### src/rtl/sao_pkg.sv
// Shared SAO types, constants and helpers for the offset-apply datapath.
package sao_pkg;

  typedef enum logic [1:0] {
    SAO_OFF = 2'd0,
    SAO_BO  = 2'd1,
    SAO_EO  = 2'd2
  } sao_type_e;

  typedef enum logic [1:0] {
    ST_IDLE,
    ST_LOAD,
    ST_APPLY,
    ST_DRAIN
  } sao_state_e;

  localparam int unsigned SAO_N_BANDS = 32;
  localparam int unsigned SAO_N_OFS   = 4;

  function automatic int clip_range(input int v, input int hi);
    if (v < 0)  return 0;
    if (v > hi) return hi;
    return v;
  endfunction

endpackage

### src/rtl/sao_ofs_lookup.sv
// Per-pixel category to signed offset lookup (EO class or BO band relative to band_pos).
module sao_ofs_lookup
  import sao_pkg::*;
#(
  parameter int n_bo_type = 5,
  parameter int ofs_bit   = 4
) (
  input  logic [1:0]                     mode,
  input  logic [n_bo_type-1:0]           band_pos,
  input  logic [n_bo_type-1:0]           cate,
  input  logic [SAO_N_OFS*ofs_bit-1:0]   ofs_tbl,
  output logic [ofs_bit-1:0]             ofs
);

  logic [n_bo_type-1:0] k;
  logic [1:0]           idx;
  logic                 hit;

  always_comb begin
    ofs = '0;
    idx = '0;
    hit = 1'b0;
    // Band distance wraps modulo the band count by virtue of the register width.
    k   = cate - band_pos;
    case (sao_type_e'(mode))
      SAO_EO: begin
        if (cate >= n_bo_type'(1) && cate <= n_bo_type'(4)) begin
          hit = 1'b1;
          idx = 2'(cate - n_bo_type'(1));
        end
      end
      SAO_BO: begin
        if (k < n_bo_type'(4)) begin
          hit = 1'b1;
          idx = k[1:0];
        end
      end
      default: hit = 1'b0;
    endcase
    if (hit) ofs = ofs_tbl[int'(idx)*ofs_bit +: ofs_bit];
  end

endmodule

### src/rtl/sao_offset_apply.sv
// SAO offset application: per-CTB offset load, then a two-stage lookup/add/clip pipeline.
module sao_offset_apply
  import sao_pkg::*;
#(
  parameter int PIX2      = 2,
  parameter int bit_depth = 8,
  parameter int n_bo_type = 5,
  parameter int ofs_bit   = 4
) (
  input  logic                          clk,
  input  logic                          arst_n,
  input  logic                          start,
  input  logic [1:0]                    sao_type,
  input  logic [n_bo_type-1:0]          band_pos,
  input  logic                          ofs_valid,
  input  logic [ofs_bit-1:0]            ofs_in,
  input  logic                          in_valid,
  output logic                          in_ready,
  input  logic                          in_last,
  input  logic [PIX2*bit_depth-1:0]     rec,
  input  logic [PIX2*n_bo_type-1:0]     cate,
  output logic                          out_valid,
  input  logic                          out_ready,
  output logic                          out_last,
  output logic [PIX2*bit_depth-1:0]     out_pix,
  output logic                          busy
);

  sao_state_e                       state_q, state_d;
  sao_type_e                        mode_q;
  logic [n_bo_type-1:0]             band_pos_q;
  logic [SAO_N_OFS*ofs_bit-1:0]     ofs_tbl_q;
  logic [1:0]                       cnt_q;

  logic                             s1_valid, s1_last;
  logic [PIX2*bit_depth-1:0]        s1_rec;
  logic [PIX2*ofs_bit-1:0]          s1_ofs, lut_ofs;
  logic [PIX2*bit_depth-1:0]        pix_d;

  logic advance, s1_en, accept;
  logic cfg_cap, tbl_clr, ofs_we;

  function automatic sao_type_e decode_type(input logic [1:0] t);
    case (t)
      2'd1:    return SAO_BO;
      2'd2:    return SAO_EO;
      default: return SAO_OFF;
    endcase
  endfunction

  assign advance = !out_valid || out_ready;
  assign s1_en   = !s1_valid || advance;
  assign accept  = in_valid && in_ready;

  always_ff @(posedge clk or negedge arst_n) begin
    if (!arst_n) state_q <= ST_IDLE;
    else         state_q <= state_d;
  end

  always_comb begin
    state_d  = state_q;
    in_ready = 1'b0;
    busy     = (state_q != ST_IDLE);
    cfg_cap  = 1'b0;
    tbl_clr  = 1'b0;
    ofs_we   = 1'b0;
    case (state_q)
      ST_IDLE: begin
        if (start) begin
          cfg_cap = 1'b1;
          if (decode_type(sao_type) == SAO_OFF) begin
            tbl_clr = 1'b1;
            state_d = ST_APPLY;
          end else begin
            state_d = ST_LOAD;
          end
        end
      end
      ST_LOAD: begin
        ofs_we = ofs_valid;
        if (ofs_valid && cnt_q == 2'd3) state_d = ST_APPLY;
      end
      ST_APPLY: begin
        in_ready = s1_en;
        if (in_valid && s1_en && in_last) state_d = ST_DRAIN;
      end
      ST_DRAIN: begin
        if (out_valid && out_ready && out_last) state_d = ST_IDLE;
      end
      default: state_d = ST_IDLE;
    endcase
  end

  always_ff @(posedge clk or negedge arst_n) begin
    if (!arst_n) begin
      mode_q     <= SAO_OFF;
      band_pos_q <= '0;
      ofs_tbl_q  <= '0;
      cnt_q      <= '0;
    end else begin
      if (cfg_cap) begin
        mode_q     <= decode_type(sao_type);
        band_pos_q <= band_pos;
        cnt_q      <= '0;
        if (tbl_clr) ofs_tbl_q <= '0;
      end
      if (ofs_we) begin
        ofs_tbl_q[int'(cnt_q)*ofs_bit +: ofs_bit] <= ofs_in;
        cnt_q <= cnt_q + 2'd1;
      end
    end
  end

  for (genvar g = 0; g < PIX2; g++) begin : g_lut
    sao_ofs_lookup #(
      .n_bo_type (n_bo_type),
      .ofs_bit   (ofs_bit)
    ) u_lut (
      .mode     (mode_q),
      .band_pos (band_pos_q),
      .cate     (cate[g*n_bo_type +: n_bo_type]),
      .ofs_tbl  (ofs_tbl_q),
      .ofs      (lut_ofs[g*ofs_bit +: ofs_bit])
    );
  end

  // Stage 1 drains on advance in any state; it only refills while accepting in APPLY.
  always_ff @(posedge clk or negedge arst_n) begin
    if (!arst_n) begin
      s1_valid <= 1'b0;
      s1_last  <= 1'b0;
      s1_rec   <= '0;
      s1_ofs   <= '0;
    end else if (s1_en) begin
      s1_valid <= accept;
      s1_last  <= in_last;
      s1_rec   <= rec;
      s1_ofs   <= lut_ofs;
    end
  end

  always_comb begin
    logic signed [bit_depth+1:0] sum;
    sum   = '0;
    pix_d = '0;
    for (int unsigned i = 0; i < PIX2; i++) begin
      sum = {2'b00, s1_rec[i*bit_depth +: bit_depth]}
          + {{(bit_depth+2-ofs_bit){s1_ofs[i*ofs_bit+ofs_bit-1]}}, s1_ofs[i*ofs_bit +: ofs_bit]};
      pix_d[i*bit_depth +: bit_depth] = bit_depth'(clip_range(int'(sum), (1 << bit_depth) - 1));
    end
  end

  always_ff @(posedge clk or negedge arst_n) begin
    if (!arst_n) begin
      out_valid <= 1'b0;
      out_last  <= 1'b0;
      out_pix   <= '0;
    end else if (advance) begin
      out_valid <= s1_valid;
      out_last  <= s1_valid && s1_last;
      out_pix   <= pix_d;
    end
  end

endmodule

### config.mk
export PLATFORM = asap7
export DESIGN_NAME = sao_offset_apply
export DESIGN_NICKNAME = d
export VERILOG_FILES = /design/src/rtl/sao_pkg.sv /design/src/rtl/sao_ofs_lookup.sv /design/src/rtl/sao_offset_apply.sv
export SDC_FILE = /design/constraint.sdc
export NUM_CORES = 1
export LEC_CHECK = 0
export ABC_AREA = 0
export BUFFER_PORTS_ARGS = -buffer_cell BUFx4_ASAP7_75t_R
export CAP_MARGIN = 20
export CORE_MARGIN = 0.5
export CORE_UTILIZATION = 39
export CORNER = TC
export CTS_CLUSTER_SIZE = 40
export DETAILED_ROUTE_END_ITERATION = 6
export REMOVE_ABC_BUFFERS = 1
export SETUP_SLACK_MARGIN = 40.0
export SLEW_MARGIN = 20
export SYNTH_ARGS = -nofsm -noshare
export SYNTH_HDL_FRONTEND = slang
export SYNTH_SLANG_ARGS = --single-unit
### constraint.sdc
# times in ps, capacitances in fF
create_clock -name clk -period 345 [get_ports clk]
set_input_delay 17.25 -clock clk [delete_from_list [all_inputs] [get_ports clk]]
set_output_delay 17.25 -clock clk [all_outputs]
set_load 5 [all_outputs]
==> flow_metrics.env, run 1 <==
export IMPL_status="completed"
export IMPL_n_antenna_cell=0
export IMPL_clock_sinks=71
export IMPL_core_um2=169
export IMPL_routabilityCongestion=0.571
export IMPL_cp_max_fo=8
export IMPL_worst_pin_slew_ps=178
export IMPL_die_w_um=14.1
export IMPL_yosysSeqAreaShare_pct=39.9
export IMPL_arrival_ps=388
export IMPL_yosysWarningCount=1
export IMPL_irDropWorstVdd_mv=2.84
export IMPL_synthesis_area_um2=67.4
export IMPL_wl_per_cell_um=1.67
export IMPL_finalInstanceArea_um2=88.3
export IMPL_path_clk_slew_ps=24
export IMPL_ant_nets=0
export IMPL_cap_viol_max_count=0
export IMPL_numCtsBuffers=9
export IMPL_rrSetupSlack_ps=4
export IMPL_critPathRequiredTime_ps=392
export IMPL_drt_initial_drc_count=127
export IMPL_grt_overflow=0
export IMPL_slew_violations=0
export IMPL_syn_to_final_growth_pct=31.1
export IMPL_yosysTopAreaCell="DFFASRHQNx1"
export IMPL_h_tree_depth=3
export IMPL_root_buffer="BUFx4"
export IMPL_netlist_top_cells_area="DFFASRHQNx1 40%, NOR2x1 6.0%, AO21x1 5.8%, XNOR2x2 4.0%, INVx1 4.0%"
export IMPL_r2r_start="band_pos_q[0]"
export IMPL_min_path_cells=3
export IMPL_setup_tns_ps=0
export IMPL_clock_fmax_mhz=2930
export IMPL_period_needed_ps=341
export IMPL_drive_above_1_share_pct=41.1
export IMPL_hold_violations=0
export IMPL_cts_tree="done"
export IMPL_fin_nets=758
export IMPL_worst_slack_ps=3.75
export IMPL_slowest_delay_ps=74
export IMPL_wl_m2_um=501
export IMPL_fillCellCount=920
export IMPL_postLayoutCoreUtil_pct=52.2
export IMPL_avgSynthCellArea_um2=0.142
export IMPL_rsz0062_at_grt="true"
export IMPL_async_flop_share_pct=100
export IMPL_synthFlopType="DFFASRHQNx1"
export IMPL_path_cells="NOR2x1, FAx1, AO21x1, OA211x2, AO21x2, AO32x1, BUFx6f, AOI22x1, AO221x2"
export IMPL_place_hpwl_um=1010
export IMPL_drt_wl_total_um=1360
export IMPL_postPlaceCellArea_um2=80.1
export IMPL_finalPower_mw=1.13
export IMPL_start_util_pct=39.8
export IMPL_firstDrtPassIters=3
export IMPL_layout_cells_non_filler=809
export IMPL_io_pins=64
export IMPL_track_usage_pct=8.80
export IMPL_cts_max_path_buffers=2
export IMPL_crit_type="register to register"
export IMPL_m4WireLength_um=131
export IMPL_crit_cells=9
export IMPL_rows=48
export IMPL_vias=5188
export IMPL_dp_worst_setup_slack_ps=-2.94
export IMPL_grt_max_degree=70
export IMPL_hold_path_class="input port to register"
export IMPL_fp_dieH_um=14.1
export IMPL_worstSetupEndpointType="register"
export IMPL_finalSetupViolations=0
export IMPL_skew_ps=3.64
export IMPL_grt_pass1_wl_um=2240
export IMPL_grt_pass1_vias=4966
export IMPL_p_leak_nw=67.9
export IMPL_r2r_end="s1_ofs[3]"
export IMPL_fp_dieArea_um2=200
export IMPL_placedCellCount=710
export IMPL_cp_slowest_cell="DFFASRHQNx1"
export IMPL_relSlewSlack_pct=44.4
export IMPL_cp_top_family="compound AO/OA/AOI/OAI gates"
export IMPL_io_buffers=63
export IMPL_synthCells=476
export IMPL_synth_seq_cells=71
export IMPL_synth_cell_types=41
export IMPL_synthDominantCellAreaShare_pct=39.9
export IMPL_reg2reg_depth=9
export IMPL_worst_path_buf_inv=1
export IMPL_power_density_nw_per_um2=12800
export IMPL_vias_per_cell=6.41
export IMPL_clk_latency_ps=64
export IMPL_cp_startpoint="band_pos_q[0]"
export IMPL_drc=0
export IMPL_min_period_over_period_pct=98.9
export IMPL_crit_path_end="s1_ofs[3]"
export IMPL_holdWs_ps=6.36
export IMPL_start_kind="register"
export IMPL_wl_m3_um=689
-- placed cells by master, fill, tap and decap left out, drive strengths merged, types with 5 or more instances in the layout --
cell / Yosys / routed
AND2: 29 / 29
AND3: 15 / 15
AND4: 6 / 6
AO21: 47 / 47
AO221: 8 / 8
AO32: 18 / 18
AOI21: 11 / 11
AOI22: 16 / 16
BUF: 24 / 187
DFFASRHQN: 71 / 71
FA: 6 / 6
INV: 62 / 66
NAND2: 12 / 12
NAND3: 5 / 5
NOR2: 46 / 46
OA21: 14 / 14
OA211: 6 / 6
OAI21: 12 / 12
OR2: 11 / 11
OR3: 10 / 10
OR4: 5 / 5
TIEHI: 1 / 71
XNOR2: 19 / 19
-- synth_stat cells, types with 10 or more instances --
| library cell | n |
|---|---|
| AND2x2 | 27 |
| AND3x1 | 15 |
| AO21x1 | 45 |
| AO32x1 | 18 |
| AOI21x1 | 11 |
| AOI22x1 | 16 |
| BUFx2 | 13 |
| DFFASRHQNx1 | 71 |
| INVx1 | 62 |
| NAND2x1 | 12 |
| NOR2x1 | 46 |
| OA21x2 | 14 |
| OAI21x1 | 12 |
| OR2x2 | 10 |
| OR3x1 | 10 |
| XNOR2x2 | 17 |
-- final cells by class --
| type | instances | area [um2] | share of cell area (%) |
|---|---|---|---|
| clock inverter | 4 | 0.335 | 0.380 |
| tie | 71 | 3.11 | 3.52 |
| inverter | 62 | 2.73 | 3.09 |
| tap | 96 | 2.80 | 3.17 |
| sequential | 71 | 26.9 | 30.5 |
| timing repair buffer | 175 | 15.6 | 17.7 |
| multi-input combinational | 318 | 35.4 | 40.1 |
| clock buffer | 12 | 1.37 | 1.55 |
-- repair_timing --
item | CTS | global route
pin swaps | 23 | 8
setup buffers | 13 | 6
setup endpoints to repair | 23 | 25
hold buffers | 62 | 2
gates resized for setup | 3 | 4
endpoints found under the hold margin | 114 | 7
-- worst min-delay path by stage --
stage | from | endpoint
floorplan | arst_n | band_pos_q[0]
global placement | rec[15] | s1_rec[15]
detailed placement | rec[12] | s1_rec[12]
CTS | ofs_in[3] | ofs_tbl_q[11]
global route | start | state_q[0]
finish | start | state_q[0]
-- cell families (layout without fill, tap and decap cells) --
logic type                 Yosys count  after routing  synth area share (%)
AOI/OAI and AO/OA                  144            144                  24.6
and+or+nand+nor                    145            145                  20.6
DFF                                 71             71                  39.9
adders and majority gates            6              6                  1.82
xor gates and xnor gates            23             23                  5.52
other                                1             71                0.0649
buffers and inverters               86            253                  7.47
-- flip-flops by register name, summed over array words and instances, names as in the netlist, 2 cells and up --
| register | count |
|---|---|
| ofs_tbl_q | 16 |
| out_pix | 16 |
| s1_rec | 16 |
| s1_ofs | 8 |
| band_pos_q | 5 |
| cnt_q | 2 |
| mode_q | 2 |
| state_q | 2 |
-- worst reg2reg max path, stage delays in order (launching register included) --
cell and delay [ps]:
DFFASRHQNx1 74, NOR2x1 22, FAx1 32, AO21x1 28, OA211x2 34, AO21x2 27, AO32x1 32, BUFx6f 25
AOI22x1 18, AO221x2 34
-- routing by layer --
| metal | up-vias | share of wire, % | global-route usage [%] |
|---|---|---|---|
| M7 | - | 0 | 0 |
| M3 | 287 | 51 | 18.5 |
| M6 | 0 | 0 | 0 |
| M1 | 2018 | - | - |
| M2 | 2840 | 37 | 19.4 |
| M4 | 43 | 9.7 | 2.58 |
| M5 | 0 | 2.4 | 2.41 |
-- where the power goes --
part	internal, mW	switching, mW	total (mW)	leakage [nW]
sequential	0.307	0.0759	0.383	11.7
combinational	0.299	0.283	0.582	54.1
clock	0.0769	0.0907	0.168	2.07
(Power assumes the default switching activity.)
==> run 2, diff against run 1 <==
--- a/config.mk
+++ b/config.mk
@@ -13,6 +13,7 @@
 export CORNER = TC
 export CTS_CLUSTER_SIZE = 40
 export DETAILED_ROUTE_END_ITERATION = 6
+export PLACE_DENSITY_LB_ADDON = 0.2
 export REMOVE_ABC_BUFFERS = 1
 export SETUP_SLACK_MARGIN = 40.0
 export SLEW_MARGIN = 20
==> run 2 against run 1 <==
Effect of this change: the flow now finishes with violations (setup timing); clock skew up 0.27 ps; power increased by 1.3%; via count shrank 0.17%; hold slack lost 1.1 ps; largest cell class unchanged; highest routed layer unchanged.
==> flow_metrics.env, run 2 (synthesis results as in run 1) <==
export IMPL_clock_fmax_mhz=2870
export IMPL_root_buffer="BUFx4"
export IMPL_syn_to_final_growth_pct=31.7
export IMPL_arrival_ps=394
export IMPL_drt_initial_drc_count=69
export IMPL_drc=0
export IMPL_irDropWorstVdd_mv=2.84
export IMPL_cts_tree="done"
export IMPL_routabilityCongestion=0.577
export IMPL_grt_pass1_vias=4795
export IMPL_cap_viol_max_count=0
export IMPL_grt_busiest_layer="M2"
export IMPL_dp_worst_setup_slack_ps=-2.82
export IMPL_holdWs_ps=5.25
export IMPL_placedCellCount=712
export IMPL_m2_usage_pct=19.7
export IMPL_worstSetupEndpointType="register"
export IMPL_grt_max_degree=71
export IMPL_clk_latency_ps=64
export IMPL_start_util_pct=39.8
export IMPL_start_kind="register"
export IMPL_worst_slack_ps=-3.08
export IMPL_grt_util_m3_pct=18.6
export IMPL_r2r_end="s1_ofs[0]"
export IMPL_core_um2=169
export IMPL_rrSetupSlack_ps=-3
export IMPL_fillCellCount=917
export IMPL_hold_violations=0
export IMPL_h_tree_depth=3
export IMPL_hold_path_class="input port to register"
export IMPL_fin_nets=758
export IMPL_grt_pass1_wl_um=2230
export IMPL_grt_use_m4_pct=1.96
export IMPL_finalInstanceArea_um2=88.8
export IMPL_period_needed_ps=348
export IMPL_reg2reg_depth=9
export IMPL_status="finished with violations"
export IMPL_io_pins=64
export IMPL_wl_per_cell_um=1.68
export IMPL_min_period_over_period_pct=101
export IMPL_path_clk_slew_ps=22
export IMPL_slew_violations=0
export IMPL_ant_nets=0
export IMPL_skew_ps=3.90
export IMPL_power_density_nw_per_um2=12900
export IMPL_grt_overflow=0
export IMPL_vias_per_cell=6.42
export IMPL_die_w_um=14.1
export IMPL_postLayoutCoreUtil_pct=52.4
export IMPL_finalSetupViolations=5
export IMPL_cp_max_fo=8
export IMPL_drt_wl_total_um=1360
export IMPL_r2r_start="band_pos_q[0]"
export IMPL_crit_type="register to register"
export IMPL_fp_dieArea_um2=200
export IMPL_rsz0062_at_grt="true"
export IMPL_p_leak_nw=68.8
export IMPL_final_cell_mix="71 x DFFASRHQNx1, 71 x TIEHIx1, 71 x BUFx4"
export IMPL_largest_registers="ofs_tbl_q: 16 flops, out_pix: 16 flops, s1_rec: 16 flops"
export IMPL_fp_dieH_um=14.1
export IMPL_setup_tns_ps=-9.62
export IMPL_drive_above_1_share_pct=41.1
export IMPL_clock_sinks=71
export IMPL_firstDrtPassIters=4
export IMPL_postPlaceCellArea_um2=80.2
export IMPL_finalPower_mw=1.15
export IMPL_min_delay_start="start"
export IMPL_n_antenna_cell=0
export IMPL_io_buffers=63
export IMPL_layout_cells_non_filler=807
export IMPL_place_hpwl_um=1020
export IMPL_min_path_cells=3
export IMPL_cts_max_path_buffers=2
export IMPL_hold_end="state_q[0]"
export IMPL_track_usage_pct=8.81
export IMPL_critPathRequiredTime_ps=391
export IMPL_relSlewSlack_pct=38.2
export IMPL_violations="setup timing"
export IMPL_vias=5179
export IMPL_worst_pin_slew_ps=198
export IMPL_rows=48
export IMPL_numCtsBuffers=9
-- run 2: cell count changes in the layout (fill, tap and decap cells not counted), sizes merged --
cell	before	now
BUF	187	188
INV	66	63
-- run 2: layout make-up --
cell class	instances	area (um2)	share of cell area [%]
tie	71	3.11	3.50
clock inverter	1	0.102	0.115
tap	96	2.80	3.15
multi-input combinational	318	35.7	40.2
timing repair buffer	175	15.7	17.7
sequential	71	26.9	30.3
clock buffer	13	1.71	1.92
inverter	62	2.71	3.06
-- run 2: worst max-delay path, stage by stage, from the launching register on --
cell and delay, ps:
DFFASRHQNx1 76, NOR2x1 22, FAx1 34, AO21x1 29
OA211x2 34, AO21x2 27, AO32x1 32, BUFx6f 24
AOI22x1 16, AO221x2 33
-- run 2: report_power, final --
group	internal [mW]	leakage, nW	switching [mW]
Sequential	0.307	11.7	0.0748
Clock	0.0945	2.36	0.0859
Combinational	0.300	54.7	0.285
Total	0.701	68.8	0.446
-- run 2: layer usage --
metal,wire length [um],share of wire (%)
M4,107,7.9
M2,509,38
M6,0,0
M7,0,0
M5,33,2.4
M3,705,52
-- run 2: worst max path at each step --
| stage | start | to | slack, ps | cells past startpoint |
|---|---|---|---|---|
| 4_1_cts | band_pos_q[0] | s1_ofs[0] | -3 | 9 |
| 5_1_grt | band_pos_q[0] | s1_ofs[2] | -13 | 9 |
| 3_5_place_dp | band_pos_q[0] | s1_ofs[3] | -3 | 9 |
| 6_report | band_pos_q[0] | s1_ofs[0] | -3 | 9 |
| 3_3_place_gp | band_pos_q[0] | s1_ofs[3] | 4 | 9 |
| 2_1_floorplan | out_valid | s1_ofs[4] | -61 | 5 |
-- run 2: repair_timing --
item | 4_1_cts | 5_1_grt
hold buffers | 61 | 2
resized for setup | 12 | 0
hold endpoints to repair | 114 | 7
setup endpoints to repair | 24 | 25
pin swaps | 19 | 17
setup buffers | 13 | 5
==> run 3, diff against run 2 <==
--- a/config.mk
+++ b/config.mk
@@ -6,14 +6,14 @@
 export NUM_CORES = 1
 export LEC_CHECK = 0
 export ABC_AREA = 0
+export ABC_CLOCK_PERIOD_IN_PS = 345
 export BUFFER_PORTS_ARGS = -buffer_cell BUFx4_ASAP7_75t_R
 export CAP_MARGIN = 20
-export CORE_MARGIN = 0.5
 export CORE_UTILIZATION = 39
 export CORNER = TC
 export CTS_CLUSTER_SIZE = 40
 export DETAILED_ROUTE_END_ITERATION = 6
-export PLACE_DENSITY_LB_ADDON = 0.2
+export PLACE_DENSITY = 0.62
 export REMOVE_ABC_BUFFERS = 1
 export SETUP_SLACK_MARGIN = 40.0
 export SLEW_MARGIN = 20
==> run 3 against run 2 <==
Effect of this change: critical endpoint is now s1_ofs[7]; combinational power about the same; non-clock buffer count is the same; highest routed layer unchanged; the flow still finishes with violations (setup timing); global-route usage shrank 1.1 points; wire length grew 3.1%; flip-flop and latch count did not move; cell area decreased by 0.46%; critical path type unchanged.
==> flow_metrics.env, run 3 (synthesis results as in run 1) <==
export IMPL_finalPower_mw=1.13
export IMPL_slew_violations=0
export IMPL_core_um2=169
export IMPL_grt_util_m3_pct=15.7
export IMPL_grt_pass1_wl_um=2310
export IMPL_vias=5204
export IMPL_wl_per_cell_um=1.73
export IMPL_arrival_ps=394
export IMPL_final_cell_mix="72 x BUFx4, 71 x DFFASRHQNx1, 71 x TIEHIx1"
export IMPL_period_needed_ps=348
export IMPL_start_kind="register"
export IMPL_io_pins=64
export IMPL_drc=0
export IMPL_p_leak_nw=68.2
export IMPL_fp_dieArea_um2=229
export IMPL_hold_path_class="input port to async pin"
export IMPL_grt_use_m4_pct=2.43
export IMPL_track_usage_pct=7.76
export IMPL_clock_sinks=71
export IMPL_drt_wl_total_um=1400
export IMPL_worst_pin_slew_ps=187
export IMPL_m2_usage_pct=17.0
export IMPL_fp_dieH_um=15.1
export IMPL_grt_busiest_layer="M2"
export IMPL_crit_type="register to register"
export IMPL_rsz0062_at_grt="true"
export IMPL_firstDrtPassIters=4
export IMPL_drt_initial_drc_count=97
export IMPL_vias_per_cell=6.43
export IMPL_irDropWorstVdd_mv=2.84
export IMPL_fin_nets=758
export IMPL_skew_ps=4.53
export IMPL_dp_worst_setup_slack_ps=-1.59
export IMPL_finalSetupViolations=8
export IMPL_h_tree_depth=3
export IMPL_start_util_pct=39.8
export IMPL_cap_viol_max_count=0
export IMPL_cp_startpoint="band_pos_q[0]"
export IMPL_root_buffer="BUFx4"
export IMPL_clock_fmax_mhz=2870
export IMPL_drive_above_1_share_pct=41.1
export IMPL_cts_tree="done"
export IMPL_r2r_start="band_pos_q[0]"
export IMPL_grt_max_degree=68
export IMPL_layout_commonest_cell="BUFx4"
export IMPL_rows=48
export IMPL_numCtsBuffers=9
export IMPL_min_period_over_period_pct=101
export IMPL_syn_to_final_growth_pct=31.1
export IMPL_cp_max_fo=8
export IMPL_grt_pass1_vias=4939
export IMPL_holdWs_ps=5.67
export IMPL_place_hpwl_um=1060
export IMPL_violations="setup timing"
export IMPL_ant_nets=0
export IMPL_critPathRequiredTime_ps=391
export IMPL_power_density_nw_per_um2=12800
export IMPL_routabilityCongestion=0.579
export IMPL_die_w_um=15.1
export IMPL_worst_slack_ps=-2.91
export IMPL_largest_registers="ofs_tbl_q: 16 flops, out_pix: 16 flops, s1_rec: 16 flops"
export IMPL_path_clk_slew_ps=24
export IMPL_hold_violations=0
export IMPL_relSlewSlack_pct=41.7
export IMPL_worstSetupEndpointType="register"
export IMPL_io_buffers=63
export IMPL_cts_max_path_buffers=2
export IMPL_clk_latency_ps=64
export IMPL_n_antenna_cell=0
export IMPL_status="finished with violations"
export IMPL_grt_overflow=0
==> run 3: metal layers <==
| metal | share of wire [%] | routed length (um) |
|---|---|---|
| M6 | 0 | 0 |
| M3 | 50 | 699 |
| M4 | 8.9 | 125 |
| M5 | 3.6 | 51 |
| M7 | 0 | 0 |
| M2 | 37 | 523 |
==> run 3: final timing paths <==
check / to / slack [ps] / cells past startpoint
max in group asynchronous: s1_rec[14] / 257 / 4
max: s1_ofs[7] / -3 / 9
min reg2reg: out_valid / 63 / 1
min in group clk: state_q[0] / 7 / 3
max reg2reg: s1_ofs[7] / -3 / 9
min: s1_rec[15] / 6 / 3
==> run 3: through the flow <==
step	instance area (um2)	cells	util [%]	TNS (ps)
after floorplan	68.1	522	-	-401
after global placement	80.2	711	47.4	0
after detailed placement	80.2	711	47.4	-4.60
after CTS	87.6	801	51.7	-3.25
after global routing	88.4	809	52.2	-72.0
final	88.4	809	52.2	-13.8
==> run 3: critical path: stages (launching register included) <==
cell and delay (ps):
DFFASRHQNx1 78, NOR2x1 22, FAx1 31, AO21x1 31, OA211x2 34, AO21x2 27
AO32x1 32, BUFx6f 24, AOI22x1 15, AO221x2 34
==> run 3: layout make-up <==
class / instances / area (um2)
repair buffers: 175 / 15.7
well taps: 96 / 2.80
flip-flops and latches: 71 / 26.9
fillers: 896 / 81.0
tie cells: 71 / 3.11
inverters: 62 / 2.73
multi-input cells: 318 / 35.4
clock buffers: 12 / 1.40
clock inverters: 4 / 0.321
==> run 3: timing repair <==
action                     in CTS  in global routing
setup buffers                  14                  5
setup endpoints to repair      23                 24
hold buffers                   60                  3
resized for setup               4                  3
hold endpoints to repair      115                  6
pin swaps                      14                 10
==> run 3: power by group <==
group	switching, mW	internal (mW)	leakage, nW
logic	0.286	0.297	54.4
clock network	0.0909	0.0791	2.11
registers	0.0737	0.307	11.7
total	0.451	0.683	68.2
